`src/rtl/sm3_msg_pack.sv`:
```
// rtl/sm3_msg_pack.sv - byte-stream to big-endian word packer feeding the SM3 padding core
module sm3_msg_pack #(
  parameter  int INPT_DW  = 32,
  localparam int BYTE_NUM = INPT_DW / 8
) (
  input  logic                clk,
  input  logic                rst,
  input  logic [7:0]          byte_d_i,
  input  logic                byte_vld_i,
  input  logic                byte_lst_i,
  output logic                byte_rdy_o,
  output logic [INPT_DW-1:0]  msg_inpt_d_o,
  output logic [BYTE_NUM-1:0] msg_inpt_vld_byte_o,
  output logic                msg_inpt_vld_o,
  output logic                msg_inpt_lst_o,
  input  logic                msg_inpt_rdy_i,
  output logic [60:0]         msg_byte_cnt_o,
  output logic                msg_done_o
);

  localparam int PW = $clog2(BYTE_NUM);

  logic [PW-1:0]       ptr;
  logic [INPT_DW-1:0]  acc_d;
  logic [BYTE_NUM-1:0] acc_mask;
  logic                acc_lst;
  logic                acc_full;
  logic [60:0]         running;

  logic [INPT_DW-1:0]  word_d;
  logic [BYTE_NUM-1:0] word_mask;
  logic                accept;
  logic                complete;
  logic                drain;
  logic                out_free;
  logic [60:0]         running_inc;

  assign byte_rdy_o  = !acc_full;
  assign accept      = byte_vld_i && byte_rdy_o;
  assign complete    = accept && (byte_lst_i || ptr == PW'(BYTE_NUM - 1));
  assign drain       = msg_inpt_vld_o && msg_inpt_rdy_i;
  assign out_free    = !msg_inpt_vld_o || drain;
  assign running_inc = (&running) ? running : running + 61'd1;

  // Accumulator with the incoming byte merged into slot ptr; slot 0 is the MSB byte.
  always_comb begin
    word_d    = acc_d;
    word_mask = '0;
    for (int i = 0; i < BYTE_NUM; i++) begin
      if (ptr == PW'(i)) word_d[INPT_DW-1-8*i -: 8] = byte_d_i;
      word_mask[BYTE_NUM-1-i] = (PW'(i) <= ptr);
    end
  end

  always_ff @(posedge clk) begin
    if (rst) begin
      ptr                 <= '0;
      acc_d               <= '0;
      acc_mask            <= '0;
      acc_lst             <= 1'b0;
      acc_full            <= 1'b0;
      running             <= '0;
      msg_inpt_d_o        <= '0;
      msg_inpt_vld_byte_o <= '0;
      msg_inpt_vld_o      <= 1'b0;
      msg_inpt_lst_o      <= 1'b0;
      msg_byte_cnt_o      <= '0;
      msg_done_o          <= 1'b0;
    end else begin
      // Output register: a fresh word takes priority; a parked word only exists when no byte can arrive.
      if (complete && out_free) begin
        msg_inpt_d_o        <= word_d;
        msg_inpt_vld_byte_o <= word_mask;
        msg_inpt_lst_o      <= byte_lst_i;
        msg_inpt_vld_o      <= 1'b1;
      end else if (acc_full && drain) begin
        msg_inpt_d_o        <= acc_d;
        msg_inpt_vld_byte_o <= acc_mask;
        msg_inpt_lst_o      <= acc_lst;
        msg_inpt_vld_o      <= 1'b1;
      end else if (drain) begin
        msg_inpt_vld_o <= 1'b0;
      end

      if (complete) begin
        ptr <= '0;
        if (out_free) begin
          acc_d <= '0;
        end else begin
          acc_d    <= word_d;
          acc_mask <= word_mask;
          acc_lst  <= byte_lst_i;
          acc_full <= 1'b1;
        end
      end else if (accept) begin
        acc_d <= word_d;
        ptr   <= ptr + PW'(1);
      end else if (acc_full && drain) begin
        acc_d    <= '0;
        acc_full <= 1'b0;
      end

      msg_done_o <= 1'b0;
      if (accept) begin
        if (byte_lst_i) begin
          msg_byte_cnt_o <= running_inc;
          msg_done_o     <= 1'b1;
          running        <= '0;
        end else begin
          running <= running_inc;
        end
      end
    end
  end

endmodule

```
`config.mk`:
```
export PLATFORM = ihp-sg13g2
export DESIGN_NAME = sm3_msg_pack
export DESIGN_NICKNAME = d
export VERILOG_FILES = /design/src/rtl/sm3_msg_pack.sv
export SDC_FILE = /design/constraint.sdc
export NUM_CORES = 1
export LEC_CHECK = 0
export ABC_AREA = 1
export BUFFER_PORTS_ARGS = -buffer_cell sg13g2_buf_4
export CAP_MARGIN = 20
export CORE_MARGIN = 30
export CORE_UTILIZATION = 35
export CTS_CLUSTER_SIZE = 4
export DETAILED_ROUTE_END_ITERATION = 16
export GPL_TIMING_DRIVEN = 0
export MAX_ROUTING_LAYER = Metal4
export PLACE_DENSITY = 0.57
export REMOVE_ABC_BUFFERS = 1
export SLEW_MARGIN = 25
export SYNTH_ARGS = -nofsm -noshare
export SYNTH_HDL_FRONTEND = slang
export SYNTH_SLANG_ARGS = --single-unit
```
`constraint.sdc`:
```
create_clock -name clk -period 3.5 [get_ports clk]
set_clock_uncertainty 0.2 [all_clocks]
set_input_delay 1.05 -clock clk [delete_from_list [all_inputs] [get_ports clk]]
set_output_delay 1.05 -clock clk [all_outputs]
set_load 0.01 [all_outputs]
```
Word level (Yosys, flattened, before mapping) --
Cells that the tools add are included.
Storage, ports and cells: input bits 13, output and inout bits 101, bits in registers 201, logic and storage cells 68
Cells by class: equal/unequal tests 5, magnitude comparators 3, multiplexer cells 24, bitwise logic cells 2, add/subtract/negate cells 2, reduce and logical (&&, ||, !) cells 20
Operators by type and width (number):
- two-way mux 32 bit | 6
- two-way mux 61 bit | 2
- adder 61 x 1 -> 61 bit (second input constant) | 1
- AND reduction 61 bit | 1
- two-way mux 8 bit | 4
- two-way mux 1 bit | 10
- two-way mux 4 bit | 2
- nonzero test 3 bit | 2
- logical AND 1 bit | 5
- == test 2 bit (second input constant) | 2
- less-or-equal comparator 2 bit (first input constant) | 2
- AND reduction 2 bit | 2
- nonzero test 2 bit | 2
- OR reduction 2 bit | 2
- AND reduction 3 bit | 1
- adder 2 x 1 -> 2 bit (second input constant) | 1
- == test 2 x 1 -> 1 bit (second input constant) | 1
- less-or-equal comparator 1 x 2 -> 1 bit (first input constant) | 1
- logical NOT 1 bit | 2
- logical NOT 2 bit | 1
- logical OR 1 bit | 2
- inequality test 2 x 1 -> 1 bit (second input constant) | 1
- inequality test 2 bit (second input constant) | 1
- inverter 1 bit | 2

Logic depth before layout (Yosys ltp) --
Gate-level depths: netlist of run 1.
depth in word-level cells 5, depth in mapped cells 19, mapped depth without buffers 18

Worst setup path after synthesis of run 1 --
Ideal clock, no wire load.
path type input to register, from input port byte_vld_i, to register acc_d[0], buffers on the path 3, required time 3173 ps, stages 12, setup time 127 ps, path slack 1135 ps, data arrival time 2038 ps, cells stage by stage nand2_1 buf_1 nor2_1 inv_1 nor2_1 inv_1 nand2_1 buf_1 nor2_1 buf_1 nand2_1 a21oi_1
Between the ends: word-level cells in the longest chain between the ends 3, elaborated cells on any way between the ends 5, classes of those cells mux: 2; reduce/logical: 3
RTL lines:
- start: declaration | RTL line 9 | input logic byte_vld_i,
- logical AND 1 bit (*) | RTL line 39 | assign accept = byte_vld_i && byte_rdy_o;
- two-way mux 32 bit / logical AND 1 bit (equally long branches) | RTL line 95, 40
- two-way mux 32 bit / nonzero test 3 bit (equally long branches)
- end signal: assignment | RTL line 90 | acc_d <= word_d;
- end signal: assignment | RTL line 96 | acc_d <= word_d;
- end: declaration | RTL line 24 | logic [INPT_DW-1:0] acc_d;
Every way passes the cells marked *; elsewhere a longest branch is shown, timed or not. A chain may end at the register's enable or synchronous reset.

Worst setup path in the final report of run 1 --
from register running[0], to register running[13]
Between the ends: word-level cells in the longest chain between the ends 3, elaborated cells on any way between the ends 4, classes of those cells add/sub: 1; mux: 2; reduce/logical: 1
RTL lines:
- start: declaration | RTL line 28 | logic [60:0] running;
- start signal: assignment | RTL line 110 | running <= running_inc;
- adder 61 x 1 -> 61 bit / AND reduction 61 bit (equally long branches) | RTL line 43 | assign running_inc = (&running) ? running : running + 61'd1;
- two-way mux 61 bit (*) | RTL line 43
- two-way mux 61 bit (*) | RTL line 105 | if (byte_lst_i) begin
Marks and branches as above.

==> run metrics, run 1 <==
status=finished, final reports clean; gr usage total=0.0909; DP Area=21600 sq um; total wire length=42400 microns; Mean Syn Cell Area=14.7 sq um; TritonCTS clock tree=built; Clock Latency Late Sink=330 ps; dominant register cell in the synthesized netlist=dfrbpq_1; worst vdd ir=0.00888 V; post-DR vias/cell=5.52; Post-Synthesis Cells=1243; Setup CP Type=reg2reg; clk sink count=201; initial DRC count=320; # Taps=0; fin area=24400 sq um; crit path capture type=flip-flop; Clk pin slew, worst setup/hold paths=20 ps; Core Rows=60; DRT Metal2 WL=22400 microns; share of cells above drive strength 1=0.125; vias in the first global route=9495; # Max-Cap Violations=0; YS warnings=1; Top Ports=114; post-synthesis sequential area ratio=0.538; final hold violation count=0; Worst Tran Pin Value=303 ps; final net count=1669; global route overflow=0; cts bufs inserted=60; Die W=289 microns; fmax=317 MHz; DR vias=9174; Unique masters post-synth=31; remaining antenna violation count=0; DP HPWL=32800 microns; port bufs=113; Overall Power=6.80 mW; area growth from synthesis to layout=33.5%; Fin Setup TNS=0 ps; clock root buffer=buf_8; first-pass GRT wire length=65300 microns; CTS max path bufs=3; Final Slew Violations=0; CP Data Arrival Time=3140 ps; Min-Delay Path Depth=2; Max transition margin=0.879; final non-filler cell total=1661; total die area=83400 sq um; DR WL Metal3=19000 microns; endpoints failing setup=0; Post-Synthesis Cell Area=18300 sq um; Synth Register Bits=201; Die Span Y=289 microns; final cycle utilization of the critical path=0.901; CP startpoint kind=flip-flop; initial antenna violation count=0; critical path data required time=3490 ps; Metal4 Routed Length=998 microns; Final min period=3150 ps; Initial Util=0.354; Wirelength per Cell=25.5 microns; Hold-fix buffers, CTS=0; maximum net fanout on the critical path=8; pin count of the biggest net entering global routing=9; worst reg-to-reg path cell count=22; Hold/Removal Path Class=reg2reg; H-tree levels=3; Placed Cells=1591; GPL Wtd Cong=0.633; router iterations before antenna repair=5; DRC=0; unrepaired setup endpoints after global routing=no; Leak=1850 nW; number of fillers in the final layout=3111; core area=51800 sq um; Antenna Cells=0; max-fanout violation count=0; Pwr Density=278 nW/um^2
-- placed cells by master, fill, tap and decap left out, types with 8 or more instances in the layout --
cell      netlist  final
o21ai_1       138    138
a21oi_1       113    113
buf_1          68    104
nor3_1         12     12
a22oi_1        59     59
nand2_1       298    298
nor2_1         93     93
inv_1         148    149
dfrbpq_1      201    201
xnor2_1        13     13
nand3_1        30     30
tiehi           1    201
buf_4           3    115
buf_16          0     56
buf_8           0      9
nor3_2          8      8
nand4_1         8      8
-- report_power, final --
group | total [mW] | internal [mW] | switching [mW]
Sequential | 3.16 | 3.15 | 0.0105
Clock | 3.42 | 2.49 | 0.930
Combinational | 0.216 | 0.0572 | 0.159
-- cell families (layout without fill, tap and decap cells) --
kind of cell | count (synthesis) | after routing | synth area share
buffers and inverters | 226 | 444 | 0.0767
AO/OA/AOI/OAI | 323 | 323 | 0.169
other | 1 | 201 | 0.000396
AND/OR/NAND/NOR | 475 | 475 | 0.203
XOR/XNOR | 17 | 17 | 0.0135
flip-flops | 201 | 201 | 0.538
-- synth_stat cells, types with 4 or more instances --
cell      count  area [sq um]
nand2_1     298          2160
dfrbpq_1    201          9850
inv_1       148           806
o21ai_1     138          1250
a21oi_1     113          1030
nor2_1       93           675
buf_1        68           494
a22oi_1      59           640
nand3_1      30           272
xnor2_1      13           189
nor3_1       12           109
nand4_1       8          87.1
nor3_2        8           131
a221oi_1      7           102
nor2b_1       7          63.5
a21o_1        5          63.5
nand2b_1      5          45.4
buf_2         4          36.3
xor2_1        4          58.1
-- path summary, 6_finish.rpt --
| check | startpoint | slack (ps) | endpoint |
|---|---|---|---|
| min | acc_lst$_SDFFE_PP0P_ | 90 | acc_lst$_SDFFE_PP0P_ |
| max | running[0]$_SDFFE_PP0P_ | 350 | running[13]$_SDFFE_PP0P_ |
| max reg2reg | running[0]$_SDFFE_PP0P_ | 350 | running[13]$_SDFFE_PP0P_ |
| min reg2reg | acc_lst$_SDFFE_PP0P_ | 90 | acc_lst$_SDFFE_PP0P_ |
-- layout make-up --
cell class | instances | area [sq um] | area share
timing repair buffer | 226 | 2490 | 0.102
clock buffer | 65 | 2750 | 0.113
tie | 201 | 1460 | 0.0597
multi-input combinational | 815 | 7060 | 0.289
sequential | 201 | 9850 | 0.403
inverter | 151 | 831 | 0.0340
clock inverter | 2 | 12.7 | 0.000519
-- worst max-delay path, cell delays in order, from the launching register on --
cell and delay, ps:
dfrbpq_1 220, nand2_2 80, nor3_2 140, nand4_1 150
buf_4 120, nor3_2 160, nand4_1 210, nor3_2 170
inv_2 70, nor2b_2 100, nand2_2 80, nor2_2 150
nand2b_2 110, inv_2 50, nand2_2 70, nor2_2 150
buf_4 180, inv_4 70, buf_1 130, buf_1 170
o21ai_1 90, nand2_1 70, a21oi_1 80
-- registers in the layout, summed over array words and instances, names as in the netlist --
name / flops
msg_inpt_d_o: 32
running: 61
acc_full: 1
acc_mask: 4
msg_done_o: 1
msg_inpt_lst_o: 1
msg_inpt_vld_byte_o: 4
acc_lst: 1
ptr: 2
msg_byte_cnt_o: 61
msg_inpt_vld_o: 1
acc_d: 32
-- stage by stage --
| stage | setup WS [ps] | utilization | hold slack [ps] |
|---|---|---|---|
| 2_1_floorplan | -701 | - | 68.8 |
| 3_3_place_gp | -3200 | 0.402 | 83.2 |
| 3_5_place_dp | -184 | 0.418 | 89.4 |
| 4_1_cts | 75.4 | 0.471 | 96.2 |
| 5_1_grt | 45.5 | 0.472 | 110 |
| 6_report | 346 | 0.472 | 93.0 |
-- layer usage --
layer / vias to the layer above / GRT usage / part of all wire
Metal4: 0 / 0.00106 / 0.024
Metal3: 150 / 0.108 / 0.45
Metal2: 4168 / 0.159 / 0.53
Metal5: - / - / 0
Metal1: 4856 / - / -
-- repair_timing --
| item | in CTS | in global routing |
|---|---|---|
| gates resized for setup | 1 | 8 |
| setup endpoints to repair | 48 | 61 |
| setup buffers | 2 | 2 |
| pin swaps | 2 | 2 |
Note: power is estimated with default switching activity, not from simulation.
==> run 2, diff against run 1 <==
CORE_MARGIN = unset   (was 30)
==> run metrics, run 2 (synthesis gave the netlist of run 1 again) <==
vias in the first global route=9639; final net count=1667; first-pass GRT wire length=64500 microns; DR vias=9083; DR WL Metal3=18900 microns; Die W=264 microns; fmax=315 MHz; status=finished, final reports clean; TritonCTS clock tree=built; CTS max path bufs=3; final core occ=0.471; Placed Cells=1590; crit path capture type=flip-flop; core area=51800 sq um; global route overflow=0; DRT Metal2 WL=21400 microns; Setup CP Type=in2reg; share of cells above drive strength 1=0.125; worst vdd ir=0.00335 V; endpoints failing setup=0; post-DR vias/cell=5.47; remaining antenna violation count=0; Final min period=3170 ps; unrepaired setup endpoints after global routing=no; area growth from synthesis to layout=33.4%; gr usage total=0.109; port bufs=113; Top Metal Used=Metal4; initial DRC count=413; Die Span Y=264 microns; Max transition margin=0.874; total wire length=41100 microns; total die area=69600 sq um; biggest registers after layout=msg_byte_cnt_o (61), running (61); Initial Util=0.354; Core Rows=60; Clock Latency Late Sink=330 ps; Leak=1860 nW; H-tree levels=3; Wirelength per Cell=24.8 microns; Clk pin slew, worst setup/hold paths=20 ps; DP HPWL=31200 microns; final non-filler cell total=1659; max-fanout violation count=0; # Taps=0; number of fillers in the final layout=3082; clock root buffer=buf_8; DRC=0; cts bufs inserted=60; router iterations before antenna repair=4; GPL Wtd Cong=0.616; Pwr Density=278 nW/um^2; final cycle utilization of the critical path=0.906; Hold-fix buffers, CTS=0; # Max-Cap Violations=0; CP Data Arrival Time=3160 ps; pin count of the biggest net entering global routing=9; Top Ports=114; most frequent cells in the layout=298 x nand2_1, 201 x dfrbpq_1, 201 x tiehi; Antenna Cells=0; initial antenna violation count=0; Hold/Removal Path Class=reg2reg; Metal4 Routed Length=848 microns; most common cell after layout, fill and taps aside=nand2_1; Worst Tran Pin Value=315 ps; clk sink count=201; Final Slew Violations=0; final hold violation count=0; maximum net fanout on the critical path=8; CP startpoint kind=input pin; critical path data required time=3490 ps; final hold slack=89.3 ps
==> run 2: worst max-delay path, stage by stage <==
cell and delay, ps:
buf_4 60, nand2_1 50, buf_1 270, buf_1 250
inv_1 160, nand2_1 110, nor2_1 60, inv_1 50
nand2_1 140, buf_1 210, nor2_1 90, buf_1 150
buf_1 140, buf_1 200, nand2b_1 90, a21oi_1 80
==> run 2: routing by layer <==
layer / global-route usage / up-vias
Metal5: - / -
Metal4: 0 / 0
Metal3: 0.131 / 108
Metal2: 0.189 / 4126
Metal1: - / 4849
==> run 2: report_power, final <==
group / internal (mW) / switching (mW) / total (mW)
clock network: 2.49 / 0.938 / 3.43
registers: 3.15 / 0.0108 / 3.16
logic: 0.0566 / 0.158 / 0.215
total: 5.69 / 1.11 / 6.80
==> run 2: final cells by class <==
type | instances | area, sq um | share of cell area
clock buffers | 65 | 2750 | 0.113
clock inverters | 2 | 12.7 | 0.000520
inverters | 151 | 831 | 0.0340
multi-input cells | 815 | 7060 | 0.289
flip-flops and latches | 201 | 9850 | 0.403
tie cells | 201 | 1460 | 0.0597
repair buffers | 224 | 2460 | 0.101
==> run 2: final timing paths <==
| path | start | endpoint | slack [ps] | depth (start not counted) |
|---|---|---|---|---|
| max | byte_vld_i | acc_d[28]$_SDFFE_PP0P_ | 330 | 16 |
| min | acc_mask[1]$_SDFFE_PP0P_ | acc_mask[1]$_SDFFE_PP0P_ | 90 | 2 |
| max reg2reg | running[0]$_SDFFE_PP0P_ | msg_byte_cnt_o[18]$_SDFFE_PP0P_ | 330 | 22 |
| min reg2reg | acc_mask[1]$_SDFFE_PP0P_ | acc_mask[1]$_SDFFE_PP0P_ | 90 | 2 |
==> run 2: what timing repair did <==
action                     CTS  global route
cloned                       0             0
pin swaps                    1             2
setup buffers                1             3
setup endpoints to repair   49           105
resized for setup            1             7
==> run 2: through the flow <==
step	total power, mW	TNS (ps)	worst slack [ps]	cell area, sq um
floorplan	3.28	-98770	-701	19200
global placement	3.36	-570250	-3220	20800
detailed placement	3.40	-12670	-323	21600
CTS	6.84	0	5.28	24400
global route	6.98	0	36.9	24400
finish	6.80	0	328	24400
